==> src/rtl/cfg_chain_pkg.sv <==
// -----------------------------------------------------------------------------
// cfg_chain_pkg
// Shared definitions for the configuration-chain loader:
//   - cfg_state_t   : loader FSM states (IDLE, LOAD, SHIFT, DONE)
//   - cnt_w()       : width of a counter able to hold 0..chain_len
//   - DEF_CHAIN_LEN / DEF_WORD_W : default chain length and input word width
// -----------------------------------------------------------------------------
package cfg_chain_pkg;

  localparam int DEF_CHAIN_LEN = 512;
  localparam int DEF_WORD_W    = 8;

  typedef enum logic [1:0] {
    ST_IDLE  = 2'd0,
    ST_LOAD  = 2'd1,
    ST_SHIFT = 2'd2,
    ST_DONE  = 2'd3
  } cfg_state_t;

  // Bit-counter width: must represent the terminal value chain_len itself.
  function automatic int cnt_w(input int chain_len);
    return $clog2(chain_len + 1);
  endfunction

endpackage

==> src/rtl/cfg_chain_readback.sv <==
// -----------------------------------------------------------------------------
// cfg_chain_readback
// Collects the bits falling out of the chain tail while the chain shifts and
// presents them as WORD_W-wide words, LSB = first sample. A final short group
// is zero-padded in its upper bits. rb_valid pulses for one cycle, the cycle
// after the last sample of a group. No backpressure.
// Only instantiated when CFG_CHAIN_READBACK_EN is defined.
//
// Ports:
//   prog_clk     in   clock (rising edge)
//   pReset       in   asynchronous active-high reset
//   sample_en    in   chain shifts this cycle; sample sample_bit
//   sample_last  in   this sample is the final bit of the load
//   sample_bit   in   chain tail bit
//   rb_data      out  last completed readback word
//   rb_valid     out  one-cycle pulse when rb_data is updated
// -----------------------------------------------------------------------------
module cfg_chain_readback #(
  parameter int WORD_W = 8
) (
  input  logic              prog_clk,
  input  logic              pReset,
  input  logic              sample_en,
  input  logic              sample_last,
  input  logic              sample_bit,
  output logic [WORD_W-1:0] rb_data,
  output logic              rb_valid
);

  localparam int              IDX_W    = $clog2(WORD_W);
  localparam logic [IDX_W-1:0] IDX_LAST = IDX_W'(WORD_W - 1);

  logic [WORD_W-1:0] group_reg, group_next;
  logic [IDX_W-1:0]  idx_reg;
  logic [WORD_W-1:0] rb_data_reg;
  logic              rb_valid_reg;
  logic              group_close;

  // Starting a fresh group clears the upper bits, so a short final group
  // comes out zero-padded without any extra shifting.
  always_comb begin
    group_next          = (idx_reg == '0) ? '0 : group_reg;
    group_next[idx_reg] = sample_bit;
  end

  assign group_close = (idx_reg == IDX_LAST) || sample_last;

  always_ff @(posedge prog_clk or posedge pReset) begin
    if (pReset) begin
      group_reg    <= '0;
      idx_reg      <= '0;
      rb_data_reg  <= '0;
      rb_valid_reg <= 1'b0;
    end else begin
      rb_valid_reg <= 1'b0;
      if (sample_en) begin
        group_reg <= group_next;
        if (group_close) begin
          rb_data_reg  <= group_next;
          rb_valid_reg <= 1'b1;
          idx_reg      <= '0;
        end else begin
          idx_reg <= idx_reg + 1'b1;
        end
      end
    end
  end

  assign rb_data  = rb_data_reg;
  assign rb_valid = rb_valid_reg;

endmodule

==> src/rtl/cfg_chain_loader.sv <==
// -----------------------------------------------------------------------------
// cfg_chain_loader
// Accepts configuration words on a valid/ready stream and serializes them,
// LSB first, one bit per prog_clk cycle onto the fabric configuration chain.
// Stops after exactly CHAIN_LEN bits (dropping unused upper bits of a final
// partial word) and pulses done.
//
// Optional feature macro: CFG_CHAIN_READBACK_EN
//   When defined, adds rb_data/rb_valid and captures ccff_tail on every shift
//   cycle (previous chain contents) via cfg_chain_readback.
//
// Ports:
//   prog_clk       in   clock (rising edge)
//   pReset         in   asynchronous active-high reset
//   start          in   begin a load (only honoured in IDLE)
//   in_data        in   configuration word, LSB shifted first
//   in_valid       in   in_data valid
//   in_ready       out  word accepted this cycle when in_valid is high
//   ccff_head      out  serial bit into chain head (registered)
//   ccff_shift_en  out  chain shifts on next edge (registered)
//   ccff_tail      in   serial bit from chain tail (readback only)
//   busy           out  high while not IDLE
//   done           out  one-cycle completion pulse
//   rb_data        out  readback word        (CFG_CHAIN_READBACK_EN only)
//   rb_valid       out  readback word strobe (CFG_CHAIN_READBACK_EN only)
//   bit_count      out  bits shifted so far in the current load
// -----------------------------------------------------------------------------
module cfg_chain_loader
  import cfg_chain_pkg::*;
#(
  parameter int CHAIN_LEN = DEF_CHAIN_LEN,
  parameter int WORD_W    = DEF_WORD_W
) (
  input  logic                         prog_clk,
  input  logic                         pReset,
  input  logic                         start,
  input  logic [WORD_W-1:0]            in_data,
  input  logic                         in_valid,
  output logic                         in_ready,
  output logic                         ccff_head,
  output logic                         ccff_shift_en,
  input  logic                         ccff_tail,
  output logic                         busy,
  output logic                         done,
`ifdef CFG_CHAIN_READBACK_EN
  output logic [WORD_W-1:0]            rb_data,
  output logic                         rb_valid,
`endif
  output logic [cnt_w(CHAIN_LEN)-1:0]  bit_count
);

  localparam int               CNT_W    = cnt_w(CHAIN_LEN);
  localparam int               IDX_W    = $clog2(WORD_W);
  localparam logic [CNT_W-1:0] CNT_LAST = CNT_W'(CHAIN_LEN - 1);
  localparam logic [IDX_W-1:0] IDX_LAST = IDX_W'(WORD_W - 1);

  cfg_state_t        state_reg, state_next;
  logic [WORD_W-1:0] shift_reg, shift_next;   // bits of the word not yet on ccff_head
  logic [IDX_W-1:0]  idx_reg, idx_next;       // position within the word of the bit on ccff_head
  logic [CNT_W-1:0]  count_reg, count_next;
  logic              head_reg, head_next;
  logic              shift_en_reg, shift_en_next;

  logic last_bit;   // this cycle carries chain bit CHAIN_LEN-1
  logic word_end;   // this cycle carries the top bit of the current word
  logic accept;

  assign last_bit = (state_reg == ST_SHIFT) && (count_reg == CNT_LAST);
  assign word_end = (state_reg == ST_SHIFT) && (idx_reg == IDX_LAST);

  // Ready also goes high on the top bit of a non-final word so the next word
  // follows with no bubble.
  assign in_ready = (state_reg == ST_LOAD) || (word_end && !last_bit);
  assign accept   = in_ready && in_valid;

  always_ff @(posedge prog_clk or posedge pReset) begin
    if (pReset) begin
      state_reg    <= ST_IDLE;
      shift_reg    <= '0;
      idx_reg      <= '0;
      count_reg    <= '0;
      head_reg     <= 1'b0;
      shift_en_reg <= 1'b0;
    end else begin
      state_reg    <= state_next;
      shift_reg    <= shift_next;
      idx_reg      <= idx_next;
      count_reg    <= count_next;
      head_reg     <= head_next;
      shift_en_reg <= shift_en_next;
    end
  end

  always_comb begin
    state_next    = state_reg;
    shift_next    = shift_reg;
    idx_next      = idx_reg;
    count_next    = count_reg;
    head_next     = head_reg;     // head holds through stalls
    shift_en_next = 1'b0;

    case (state_reg)
      ST_IDLE: begin
        if (start) begin
          state_next = ST_LOAD;
          count_next = '0;
        end
      end

      ST_LOAD: begin
        if (accept) begin
          state_next    = ST_SHIFT;
          head_next     = in_data[0];
          shift_next    = in_data >> 1;
          idx_next      = '0;
          shift_en_next = 1'b1;
        end
      end

      ST_SHIFT: begin
        count_next = count_reg + 1'b1;
        if (last_bit) begin
          // Chain full; any remaining bits of this word are dropped.
          state_next = ST_DONE;
        end else if (word_end) begin
          if (accept) begin
            head_next     = in_data[0];
            shift_next    = in_data >> 1;
            idx_next      = '0;
            shift_en_next = 1'b1;
          end else begin
            state_next = ST_LOAD;
          end
        end else begin
          head_next     = shift_reg[0];
          shift_next    = shift_reg >> 1;
          idx_next      = idx_reg + 1'b1;
          shift_en_next = 1'b1;
        end
      end

      ST_DONE: begin
        state_next = ST_IDLE;
      end

      default: begin
        state_next = ST_IDLE;
      end
    endcase
  end

  assign ccff_head     = head_reg;
  assign ccff_shift_en = shift_en_reg;
  assign busy          = (state_reg != ST_IDLE);
  assign done          = (state_reg == ST_DONE);
  assign bit_count     = count_reg;

`ifdef CFG_CHAIN_READBACK_EN
  cfg_chain_readback #(
    .WORD_W (WORD_W)
  ) u_readback (
    .prog_clk    (prog_clk),
    .pReset      (pReset),
    .sample_en   (shift_en_reg),
    .sample_last (last_bit),
    .sample_bit  (ccff_tail),
    .rb_data     (rb_data),
    .rb_valid    (rb_valid)
  );
`else
  logic unused_tail;
  assign unused_tail = ccff_tail;
`endif

endmodule

==> config.mk <==
export PLATFORM = asap7
export DESIGN_NAME = cfg_chain_loader
export DESIGN_NICKNAME = d
export VERILOG_FILES = /design/src/rtl/cfg_chain_pkg.sv /design/src/rtl/cfg_chain_readback.sv /design/src/rtl/cfg_chain_loader.sv
export SDC_FILE = /design/constraint.sdc
export NUM_CORES = 1
export LEC_CHECK = 0
export BUFFER_PORTS_ARGS = -buffer_cell BUFx4_ASAP7_75t_R
export CAP_MARGIN = 20
export CORE_AREA = 0.8 0.8 8.3 8.5
export CORNER = TC
export DETAILED_ROUTE_END_ITERATION = 12
export DIE_AREA = 0 0 9.1 9.3
export SLEW_MARGIN = 20
export SYNTH_ARGS = -nofsm -noshare
export SYNTH_HDL_FRONTEND = slang
export SYNTH_HIERARCHICAL = 1
export SYNTH_MINIMUM_KEEP_SIZE = 0
export SYNTH_SLANG_ARGS = --single-unit
==> constraint.sdc <==
# times in ps, capacitances in fF
create_clock -name prog_clk -period 280 [get_ports prog_clk]
set_input_delay 14 -clock prog_clk [delete_from_list [all_inputs] [get_ports prog_clk]]
set_output_delay 14 -clock prog_clk [all_outputs]
set_load 1 [all_outputs]
Word-level counts from Yosys, hierarchy flattened
Cells that the tools add are included.
{ "word_totals": {"register_bits": 25, "word_cells": 55} }
{ "classes": {"n_reduce_logical": 13, "eq_ne": 10, "n_addsub": 2, "mux": 24} }
{ "op_table": {"columns": ["operator", "n"], "rows": [
  ["two-way mux 8 bit", 3],
  ["one-hot mux 10 bit (2 select lines)", 1],
  ["one-hot mux 8 bit (2 select lines)", 1],
  ["adder 10 x 1 -> 10 bit, second input constant", 1],
  ["equality test 10 x 9 -> 1 bit, second input constant", 1],
  ["two-way mux 10 bit", 1],
  ["two-way mux 2 bit", 5],
  ["two-way mux 3 bit", 3],
  ["one-hot mux 2 bit (4 select lines)", 1],
  ["two-way mux 1 bit", 6],
  ["!= test 2 bit, second input constant", 3],
  ["!= test 3 bit, second input constant", 2],
  ["one-hot mux 3 bit (2 select lines)", 1],
  ["nonzero test 2 bit", 3],
  ["equality test 2 bit, second input constant", 2],
  ["logical AND 1 bit", 4],
  ["one-hot mux 1 bit (2 select lines)", 2],
  ["AND reduction 2 bit", 2],
  ["AND reduction 4 bit", 1],
  ["adder 3 x 1 -> 3 bit, second input constant", 1],
  ["equality test 3 bit, second input constant", 1],
  ["equality test 2 x 1 -> 1 bit, second input constant", 1],
  ["logical NOT 2 bit", 1],
  ["logical NOT 1 bit", 1],
  ["logical OR 1 bit", 1]
]} }

Longest topological paths before layout
Gate-level depths: netlist (run 1).
{ "depth": {"ltp_word": 10, "mapped_depth": 8, "depth_no_buf": 5} }

Worst setup path after synthesis (run 1)
OpenSTA, ideal clock, no wires.
{ "synth_path": {"kind": "reg-to-reg", "from": "register count_reg[4], in the netlist bit_count[4]", "to": "register head_reg, in the netlist ccff_head", "path_slack_ps": -16.3, "setup_time_ps": 8.5, "arrival_time_ps": 287.7, "path_buffers": 4, "path_stages_with_launch": 9, "path_cell_list": "DFFASRHQNx1 BUFx6f OR5x1 OR4x1 BUFx6f OA21x2 BUFx12f BUFx12f OA22x2"} }
{ "synth_via": {"elab_chain_len": 10, "elab_cells_between_ends": 12, "classes_between": "2 x eq/ne; 4 x mux; 6 x reduce/logical"} }
{ "synth_rtl": {"columns": ["item", "line_no", "text"], "rows": [
  ["start: declaration", "cfg_chain_loader.sv:60", "logic [CNT_W-1:0] count_reg, count_next;"],
  ["start signal: assignment", "cfg_chain_loader.sv:88", "count_reg <= count_next;"],
  ["equality test 10 x 9 -> 1 bit (*)", "cfg_chain_loader.sv:68", "assign last_bit = (state_reg == ST_SHIFT) && (count_reg == CNT_LAST);"],
  ["logical AND 1 bit (*)", "cfg_chain_loader.sv:68", null],
  ["logical NOT 1 bit", "cfg_chain_loader.sv:73", "assign in_ready = (state_reg == ST_LOAD) || (word_end && !last_bit);"],
  ["logical AND 1 bit", "cfg_chain_loader.sv:73", null],
  ["logical OR 1 bit", "cfg_chain_loader.sv:73", null],
  ["logical AND 1 bit", "cfg_chain_loader.sv:74", "assign accept = in_ready && in_valid;"],
  ["two-way mux 1 bit (3 in series)", null, null],
  ["one-hot mux 1 bit (2 select lines)", null, null],
  ["end signal: assignment", "cfg_chain_loader.sv:89", "head_reg <= head_next;"],
  ["end: declaration", "cfg_chain_loader.sv:61", "logic head_reg, head_next;"]
]} }
Every way passes the cells marked *; elsewhere a longest branch is shown, timed or not. The select of a mux whose other input is x is not followed.
A chain may end at the register's enable or synchronous reset.

Worst setup path in the final report (run 1)
{ "layout_path": {"from": "register count_reg[7], in the netlist bit_count[7]", "to": "register state_reg[0]"} }
{ "layout_via": {"elab_chain_len": 8, "elab_cells_between_ends": 12, "classes_between": "4 x eq/ne; 2 x mux; 6 x reduce/logical"} }
{ "layout_rtl": {"columns": ["item", "line_no", "text"], "rows": [
  ["equality test 10 x 9 -> 1 bit (*)", "cfg_chain_loader.sv:68", null],
  ["logical AND 1 bit (*)", "cfg_chain_loader.sv:68", null],
  ["logical NOT 1 bit", "cfg_chain_loader.sv:73", null],
  ["logical AND 1 bit", "cfg_chain_loader.sv:73", null],
  ["logical OR 1 bit", "cfg_chain_loader.sv:73", null],
  ["logical AND 1 bit", "cfg_chain_loader.sv:74", null],
  ["!= test 3 bit (no line) / != test 2 bit (equally long branches)", null, null],
  ["AND reduction 4 bit (no line)", null, null],
  ["end signal: assignment", "cfg_chain_loader.sv:85", "state_reg <= state_next;"],
  ["end: declaration", "cfg_chain_loader.sv:57", "cfg_state_t state_reg, state_next;"]
]} }
Every way passes the cells marked *; elsewhere a longest branch is shown, timed or not.

==> flow_metrics.py, run 1 <==
metrics = {
    "status": {
        "status": "complete, but fails checks",
        "violations": "setup timing",
    },
    "min_path": {
        "hold_class": "in -> reg",
        "min_to": "shift_reg[2]$_DFFE_PP0P_",
        "holdPathStages": 3,
        "hp-start": "in_data[3]",
    },
    "global_route": {
        "grt_pass1_wl_um": 718,
        "groute.usage.overall_pct": 6.654,
        "first_global_vias": 1628,
        "grt_overflow_total": 0,
        "grt_max_degree": 26,
    },
    "clock_network": {
        "clk_pin_slew_ps": 44,
        "htreeDepth": 1,
        "cts-root-buf": "BUFx2",
        "cts_tree": "done",
        "cts_max_path_buffers": 2,
        "cts_buffers": 3,
        "clock_latency_ps": 51,
        "cts.sinks": 25,
    },
    "timing": {
        "setup_viol": 12,
        "drv_slew": 0,
        "tightest_slew_ps": 217.2,
        "setup_slack_ps": -12.42,
        "hold_viol": 0,
        "fin_crit_ps": 292.4,
        "finalCritPeriodShare_pct": 104.4,
        "slew-limit-headroom_pct": 32.11,
        "rsz0062_at_grt": "true",
        "fin_skew_ps": 6.196,
        "fmax_mhz": 3420,
    },
    "critical_path": {
        "timing.rr.start": "bit_count[7]$_DFFE_PP0P_",
        "worst_setup_path_start_kind": "register",
        "cp_max_fo": 3,
        "reg2regPathDepth": 7,
        "worstSetupPathType": "reg -> reg",
        "reg2reg_to": "state_reg[0]$_DFFE_PP0P_",
        "critPathRequiredTime_ps": 315,
        "cp.arrival_ps": 327,
        "endpoint_kind": "register",
        "rrSetupSlack_ps": -12,
    },
    "placed_design": {
        "placed_area_um2": 27.59,
        "hpwl_um": 318.8,
        "dpl.cell_count": 271,
        "place_congestion": 0.5330,
        "io_buffer_count": 26,
        "dp_slack_ps": -7.915,
    },
    "logic_synthesis": {
        "synth_area_leaders": "DFFASRHQNx1 43%, OAI21x1 9.1%, AND3x1 6.0%, INVx1 5.4%, OA22x2 5.3%",
        "synth_cell_types": 27,
        "synthFlopType": "DFFASRHQNx1",
        "yosys.area.top_type": "DFFASRHQNx1",
        "synth-seq-area-share_pct": 43.28,
        "synth_area_um2": 21.90,
        "syn_area_per_cell_um2": 0.1395,
        "synth_cells": 157,
        "ys_ff_latch": 25,
        "async_reset_ff_share_pct": 100.0,
        "yosysTopAreaCellShare_pct": 43.28,
        "synth_warnings": 32,
    },
    "finish": {
        "nets": 248,
        "final_util_pct": 52.48,
        "stdcell_count": 290,
        "multi_input_area_um2": 10.06,
        "final_common_cell": "INVx1",
        "fillers": 327,
        "layout.cells.most_common_list": "27 x INVx1, 25 x DFFASRHQNx1, 25 x TIEHIx1, 25 x BUFx4, 21 x BUFx3",
        "area_delta_synth_final_pct": 35.02,
        "largest_register_ff_count": 10,
        "fin_area_um2": 29.57,
        "drive_gt1_share_pct": 38.03,
        "regArea_um2": 9.477,
        "antenna-diode-count": 0,
    },
    "floorplan": {
        "fp-row-count": 28,
        "dieArea_um2": 84.63,
        "fp.coreArea_um2": 56.34,
        "dieHeight_um": 9.300,
        "io_pins": 28,
        "dieWidth_um": 9.100,
        "start_util_pct": 38.87,
    },
    "run": {
        "cap_viol_max_count": 0,
    },
    "routing": {
        "drt_wl_total_um": 433,
        "ant_nets": 0,
        "drt-initial-drc-count": 32,
        "dr.pass1.iters": 3,
        "vias_per_cell": 5.838,
        "drc": 0,
        "route.vias.total": 1693,
        "wl_per_cell_um": 1.493,
    },
    "power_and_ir_drop": {
        "ir_drop_uv": 5641,
        "cellPowerDensity_mw_per_mm2": 20530,
        "p_leak_nw": 23.55,
    },
}
[cell families (layout without fill, tap and decap cells)]
logic type	count (synthesis)	count (layout)	synth area share [%]
other	1	25	0.1997
XOR/XNOR	1	1	0.7324
buffers and inverters	36	89	11.12
flip-flops	25	25	43.28
AND/OR/NAND/NOR	44	44	18.38
AO/OA/AOI/OAI	50	50	26.30
[synth_stat cells (2+ instances only)]
| cell | n |
|---|---|
| AND3x1 | 15 |
| NAND2x1 | 7 |
| NOR2x1 | 4 |
| OR4x1 | 4 |
| INVx1 | 27 |
| BUFx2 | 4 |
| DFFASRHQNx1 | 25 |
| BUFx12f | 2 |
| AO21x1 | 11 |
| OAI21x1 | 17 |
| OR2x2 | 4 |
| OA21x2 | 8 |
| BUFx6f | 3 |
| OA22x2 | 8 |
| OR3x1 | 6 |
[worst max-delay path, cell delays in order (launching register included)]
cell,delay (ps)
DFFASRHQNx1,70
OR5x1,54
OR4x1,41
BUFx3,24
BUFx6f,17
AO21x1,21
XNOR2x2,29
OA21x2,21
[through the flow]
stage	power [mW]	TNS (ps)	hold WS [ps]
after global routing	0.6338	-242.0	1.364
after CTS	0.6031	-177.5	0.2767
after global placement	0.5202	-12.30	44.61
after floorplan	0.4618	-180.1	33.77
after detailed placement	0.5250	-23.05	45.88
final	0.6070	-111.7	2.894
[cell type report]
type	instances	area share, %
Clock buffer	4	1.430
Timing Repair Buffer	58	19.28
Multi-Input combinational cell	95	34.02
Tie cell	25	3.698
Tap cell	56	5.523
Inverter	27	3.994
Sequential cell	25	32.05
[where the power goes]
part	leakage, nW	internal, mW	total (mW)	switching, mW
Combinational	19.1	0.201	0.373	0.172
Clock	0.512	0.0261	0.0577	0.0316
Sequential	3.98	0.147	0.176	0.0295
Total	23.5	0.374	0.607	0.233
[timing repair]
item	4_1_cts	5_1_grt
gates resized for setup	6	4
setup buffers	7	2
endpoints found under the setup margin	10	15
endpoints found under the hold margin	3	3
hold buffers	3	3
pin swaps	7	7
[routing by layer]
metal	wire, um	global-route usage, %	vias up	part of all wire, %
M1	-	-	663	-
M2	157	14.35	934	36
M3	228	14.21	85	53
M4	37	1.813	11	8.5
M5	9	1.796	0	2.1
M6	0	0	0	0
M7	0	0	-	0
[how the worst max path moves through the flow]
stage	start	to	slack (ps)	cells after the start
finish	bit_count[7]$_DFFE_PP0P_	state_reg[0]$_DFFE_PP0P_	-12	7
global route	bit_count[7]$_DFFE_PP0P_	shift_reg[1]$_DFFE_PP0P_	-23	7
CTS	bit_count[3]$_DFFE_PP0P_	shift_reg[1]$_DFFE_PP0P_	-17	7
detailed placement	bit_count[7]$_DFFE_PP0P_	state_reg[0]$_DFFE_PP0P_	-8	6
global placement	bit_count[7]$_DFFE_PP0P_	state_reg[0]$_DFFE_PP0P_	-6	6
floorplan	bit_count[4]$_DFFE_PP0P_	ccff_head$_DFFE_PP0P_	-16	8
No activity file was read; power rests on OpenSTA's default activity.
==> run 2, diff against run 1 <==
--- a/config.mk
+++ b/config.mk
@@ -7,10 +7,13 @@
 export LEC_CHECK = 0
 export BUFFER_PORTS_ARGS = -buffer_cell BUFx4_ASAP7_75t_R
 export CAP_MARGIN = 20
+export CELL_PAD_IN_SITES_DETAIL_PLACEMENT = 1
+export CELL_PAD_IN_SITES_GLOBAL_PLACEMENT = 1
 export CORE_AREA = 0.8 0.8 8.3 8.5
 export CORNER = TC
 export DETAILED_ROUTE_END_ITERATION = 12
 export DIE_AREA = 0 0 9.1 9.3
+export PLACE_DENSITY_LB_ADDON = 0.1
 export SLEW_MARGIN = 20
 export SYNTH_ARGS = -nofsm -noshare
 export SYNTH_HDL_FRONTEND = slang
==> flow_metrics.py, run 2 (synthesis gave the netlist of run 1 again) <==
metrics = {
    "status": {
        "status": "complete, but fails checks",
        "violations": "setup timing",
    },
    "routing": {
        "drt_wl_total_um": 478,
        "wl_per_cell_um": 1.626,
        "route.vias.total": 1754,
        "dr.pass1.iters": 3,
        "ant_nets": 0,
        "top_layer": "M5",
        "drc": 0,
        "vias_per_cell": 5.966,
        "m2Wirelength_um": 196,
        "wl_m3_um": 246,
        "wl_m4_um": 24,
        "drt-initial-drc-count": 16,
    },
    "floorplan": {
        "dieHeight_um": 9.300,
        "dieWidth_um": 9.100,
        "start_util_pct": 38.87,
        "io_pins": 28,
        "dieArea_um2": 84.63,
        "fp-row-count": 28,
        "fp.coreArea_um2": 56.34,
    },
    "critical_path": {
        "reg2reg_to": "state_reg[0]$_DFFE_PP0P_",
        "cp_slowest_cell": "DFFASRHQNx1",
        "critPathRequiredTime_ps": 266,
        "crit_family": "simple AND/OR/NAND/NOR gates",
        "cpPeakStageDelay_ps": 70,
        "reg2regPathDepth": 6,
        "worstSetupPathType": "reg -> out",
        "path_cells": "OR5x1, OR4x1, AO22x2, BUFx6f",
        "timing.rr.start": "bit_count[3]$_DFFE_PP0P_",
        "cp_max_fo": 3,
        "cp.arrival_ps": 279,
        "endpoint_kind": "output port",
        "crit_buf_inv": 1,
        "worst_setup_path_start_kind": "register",
        "rrSetupSlack_ps": -8,
    },
    "clock_network": {
        "clk_pin_slew_ps": 42,
        "cts_max_path_buffers": 2,
        "cts_tree": "done",
        "cts-root-buf": "BUFx2",
        "cts_buffers": 3,
        "htreeDepth": 1,
        "clock_latency_ps": 52,
        "cts.sinks": 25,
    },
    "placed_design": {
        "hpwl_um": 357.2,
        "io_buffer_count": 26,
        "place_congestion": 0.5342,
        "dp_slack_ps": -6.996,
        "placed_area_um2": 27.76,
    },
    "finish": {
        "nets": 252,
        "area_delta_synth_final_pct": 35.49,
        "antenna-diode-count": 0,
        "layout.cells.most_common_list": "27 x INVx1, 25 x DFFASRHQNx1, 25 x TIEHIx1, 25 x BUFx4, 22 x BUFx3",
        "fin_area_um2": 29.67,
        "largest_register_ff_count": 10,
        "final_util_pct": 52.67,
        "final_common_cell": "INVx1",
        "drive_gt1_share_pct": 38.66,
    },
    "global_route": {
        "groute.usage.overall_pct": 7.098,
        "grt_pass1_wl_um": 769,
        "first_global_vias": 1700,
        "grt_overflow_total": 0,
        "grt_max_degree": 26,
    },
    "power_and_ir_drop": {
        "fin_total_pwr_uw": 607.3,
        "cellPowerDensity_mw_per_mm2": 20470,
        "p_leak_nw": 23.44,
        "ir_drop_uv": 4155,
    },
    "timing": {
        "fin_skew_ps": 5.657,
        "slew-limit-headroom_pct": 32.21,
        "rsz0062_at_grt": "true",
        "tightest_slew_ps": 216.9,
        "hold_viol": 0,
        "setup_viol": 10,
        "fin_crit_ps": 292.8,
        "fmax_mhz": 3416,
        "setup_slack_ps": -12.76,
        "finalCritPeriodShare_pct": 104.6,
        "drv_slew": 0,
    },
    "min_path": {
        "holdPathStages": 4,
        "hold_class": "in -> reg",
        "hp-start": "start",
        "min_to": "bit_count[5]$_DFFE_PP0P_",
    },
    "run": {
        "cap_viol_max_count": 0,
    },
}
[run 2: changes by cell type in the layout (fill, tap and decap cells not counted), sizes merged]
cell,delta
BUF,+4
[run 2: power by group]
group	switching, mW	internal, mW	total (mW)
Sequential	0.0318	0.147	0.179
Combinational	0.173	0.197	0.369
Clock	0.0333	0.0261	0.0593
[run 2: tightest hold or removal path, delay by kind of cell]
kind,cells,cell delay [ps]
buffers and inverters,2,36
AOI/OAI and AO/OA,2,35
[run 2: timing repair]
action / 4_1_cts / 5_1_grt
setup buffers: 3 / 3
pin swaps: 3 / 0
resized for setup: 2 / 2
endpoints found under the hold margin: 8 / 4
cloned: 0 / 0
hold buffers: 7 / 4
endpoints found under the setup margin: 12 / 13
[run 2: how the worst max path moves through the flow]
| stage | from | endpoint | slack [ps] | depth (start not counted) |
|---|---|---|---|---|
| global route | bit_count[3]$_DFFE_PP0P_ | in_ready | -24 | 4 |
| global placement | bit_count[7]$_DFFE_PP0P_ | state_reg[0]$_DFFE_PP0P_ | -4 | 6 |
| finish | bit_count[3]$_DFFE_PP0P_ | in_ready | -13 | 4 |
| CTS | bit_count[3]$_DFFE_PP0P_ | in_ready | -16 | 4 |
| detailed placement | bit_count[7]$_DFFE_PP0P_ | state_reg[0]$_DFFE_PP0P_ | -7 | 6 |
| floorplan | bit_count[4]$_DFFE_PP0P_ | ccff_head$_DFFE_PP0P_ | -16 | 8 |
[run 2: layout make-up]
class,count,area [um2]
clock buffers,4,0.4228
fillers,423,26.67
inverters,27,1.181
multi-input cells,95,10.00
flip-flops and latches,25,9.477
well taps,56,1.633
tie cells,25,1.094
repair buffers,62,5.861
[run 2: per-layer routing]
metal  up-vias  track usage, %
M1         671               -
M2        1000           16.67
M3          65           14.21
M4          18           1.662
M5           0           1.996
M6           0               0
M7           -               0
[run 2: per-stage QoR]
| stage | std cells | setup TNS, ps | hold WS (ps) |
|---|---|---|---|
| 2_1_floorplan | 181 | -180.1 | 33.77 |
| 3_3_place_gp | 273 | -5.054 | 46.38 |
| 3_5_place_dp | 273 | -15.29 | 47.16 |
| 4_1_cts | 287 | -82.04 | 0.2979 |
| 5_1_grt | 294 | -148.9 | 12.41 |
| 6_report | 294 | -54.43 | 13.28 |
==> run 3, diff against run 2 <==
--- a/config.mk
+++ b/config.mk
@@ -9,10 +9,10 @@
 export CAP_MARGIN = 20
 export CELL_PAD_IN_SITES_DETAIL_PLACEMENT = 1
 export CELL_PAD_IN_SITES_GLOBAL_PLACEMENT = 1
-export CORE_AREA = 0.8 0.8 8.3 8.5
+export CORE_AREA = 2 2 9.5 9.7
 export CORNER = TC
 export DETAILED_ROUTE_END_ITERATION = 12
-export DIE_AREA = 0 0 9.1 9.3
+export DIE_AREA = 0 0 11.5 11.7
 export PLACE_DENSITY_LB_ADDON = 0.1
 export SLEW_MARGIN = 20
 export SYNTH_ARGS = -nofsm -noshare
==> flow_metrics.py, run 3 (synthesis gave the netlist of run 1 again) <==
metrics = {
    "status": {
        "status": "complete, but fails checks",
        "violations": "setup timing",
    },
    "placed_design": {
        "dp_slack_ps": -6.993,
        "hpwl_um": 393.1,
        "place_congestion": 0.5394,
        "io_buffer_count": 26,
    },
    "critical_path": {
        "cpPeakStageDelay_ps": 70,
        "cp_max_fo": 3,
        "crit_buf_inv": 1,
        "path_cells": "OR5x1, OR4x1, AO22x2, BUFx6f",
        "cp.arrival_ps": 278,
        "worstSetupPathType": "reg -> out",
        "worst_setup_path_start_kind": "register",
        "worst-path-stages": 4,
        "crit_family": "simple AND/OR/NAND/NOR gates",
        "endpoint_kind": "output port",
        "reg2regPathDepth": 6,
        "cp_slowest_cell": "DFFASRHQNx1",
        "critPathRequiredTime_ps": 266,
    },
    "routing": {
        "wl_m4_um": 31,
        "route.vias.total": 1724,
        "wl_m3_um": 250,
        "vias_per_cell": 5.965,
        "drc": 0,
        "m2Wirelength_um": 198,
        "ant_nets": 0,
        "drt-initial-drc-count": 15,
        "wl_per_cell_um": 1.737,
        "dr.pass1.iters": 2,
        "drt_wl_total_um": 502,
    },
    "global_route": {
        "grt-busiest-layer": "M2",
        "grt.m3_usage_pct": 9.477,
        "grt_use_m4_pct": 1.138,
        "grt_overflow_total": 0,
        "grt_pass1_wl_um": 796,
        "use_m2_pct": 9.626,
        "first_global_vias": 1642,
        "grt_max_degree": 26,
        "groute.usage.overall_pct": 4.489,
    },
    "clock_network": {
        "cts_buffers": 3,
        "htreeDepth": 1,
        "cts.sinks": 25,
        "cts_tree": "done",
        "clk_pin_slew_ps": 44,
        "cts-root-buf": "BUFx2",
        "cts_max_path_buffers": 2,
        "clock_latency_ps": 51,
    },
    "floorplan": {
        "dieHeight_um": 11.70,
        "fp.coreArea_um2": 53.93,
        "dieArea_um2": 134.6,
        "io_pins": 28,
        "start_util_pct": 40.61,
        "fp-row-count": 27,
        "dieWidth_um": 11.50,
    },
    "timing": {
        "tightest_slew_ps": 218.0,
        "drv_slew": 0,
        "fin_crit_ps": 292.1,
        "hold_viol": 0,
        "setup_slack_ps": -12.05,
        "fmax_mhz": 3424,
        "setup_viol": 10,
        "whs_ps": 1.872,
        "fin_skew_ps": 5.092,
        "rsz0062_at_grt": "true",
        "slew-limit-headroom_pct": 31.88,
        "finalCritPeriodShare_pct": 104.3,
    },
    "power_and_ir_drop": {
        "ir_drop_uv": 4776,
        "p_leak_nw": 22.88,
        "cellPowerDensity_mw_per_mm2": 20610,
    },
    "finish": {
        "final_common_cell": "INVx1",
        "area_delta_synth_final_pct": 33.69,
        "layout.cells.most_common_list": "27 x INVx1, 25 x DFFASRHQNx1, 25 x TIEHIx1, 25 x BUFx4, 24 x BUFx3",
        "fillers": 408,
        "largest_register_ff_count": 10,
        "antenna-diode-count": 0,
        "nets": 249,
        "drive_gt1_share_pct": 37.87,
    },
    "min_path": {
        "hold_class": "in -> reg",
        "holdPathStages": 3,
    },
    "run": {
        "cap_viol_max_count": 0,
    },
}
-- run 3: changes by cell type in the layout (fill, tap and decap cells not counted), sizes merged --
cell | previous run | this run
BUF | 66 | 63
-- run 3: worst reg2reg max path: cells and delay by family (launching register included) --
family,cells,stage delay (ps)
and+or+nand+nor,2,106
DFF,1,70
buffers and inverters,1,29
AOI/OAI and AO/OA,2,45
xor gates and xnor gates,1,28
-- run 3: routing by layer --
layer  up-vias  share of wire (%)
M6           0                  0
M5           0                4.4
M4          18                6.2
M3          68                 50
M1         665                  -
M7           -                  0
M2         973                 39
-- run 3: final cells by class --
class / count / area, um2 / area share, %
clock buffer: 4 / 0.4228 / 1.444
inverter: 27 / 1.181 / 4.034
tie: 25 / 1.094 / 3.735
timing repair buffer: 59 / 5.526 / 18.87
sequential: 25 / 9.477 / 32.37
multi-input combinational: 95 / 10.00 / 34.16
tap: 54 / 1.575 / 5.378
-- run 3: what timing repair did --
item | CTS | global route
hold buffers | 3 | 5
endpoints found under the setup margin | 11 | 12
resized for setup | 3 | 0
hold endpoints to repair | 3 | 5
pin swaps | 4 | 1
setup buffers | 2 | 5
-- run 3: through the flow --
step	setup TNS (ps)	cells	power [mW]	utilization (%)	instance area [um2]
after floorplan	-180.1	181	0.4618	-	22.95
after global placement	-4.125	270	0.5265	51.09	27.56
after detailed placement	-9.314	270	0.5344	51.09	27.56
after CTS	-114.3	279	0.6004	52.80	28.47
after global routing	-155.5	289	0.6260	54.28	29.28
final	-71.37	289	0.6033	54.28	29.28
-- run 3: report_power, final --
group          switching [mW]  leakage [nW]  internal, mW
registers              0.0262          3.98         0.147
clock network          0.0321         0.512        0.0261
logic                   0.179          18.4         0.193
total                   0.237          22.9         0.366
-- run 3: worst paths after layout --
kind                                     startpoint                  endpoint  slack [ps]
setup / recovery           bit_count[3]$_DFFE_PP0P_                  in_ready         -12
hold / removal                           in_data[6]  shift_reg[5]$_DFFE_PP0P_           2
setup reg to reg           bit_count[3]$_DFFE_PP0P_  state_reg[0]$_DFFE_PP0P_         -10
hold reg to reg              idx_reg[2]$_DFFE_PP0P_    idx_reg[2]$_DFFE_PP0P_          63
max in group asynchronous                    pReset  bit_count[2]$_DFFE_PP0P_         223
min in group asynchronous                    pReset  bit_count[7]$_DFFE_PP0P_          19
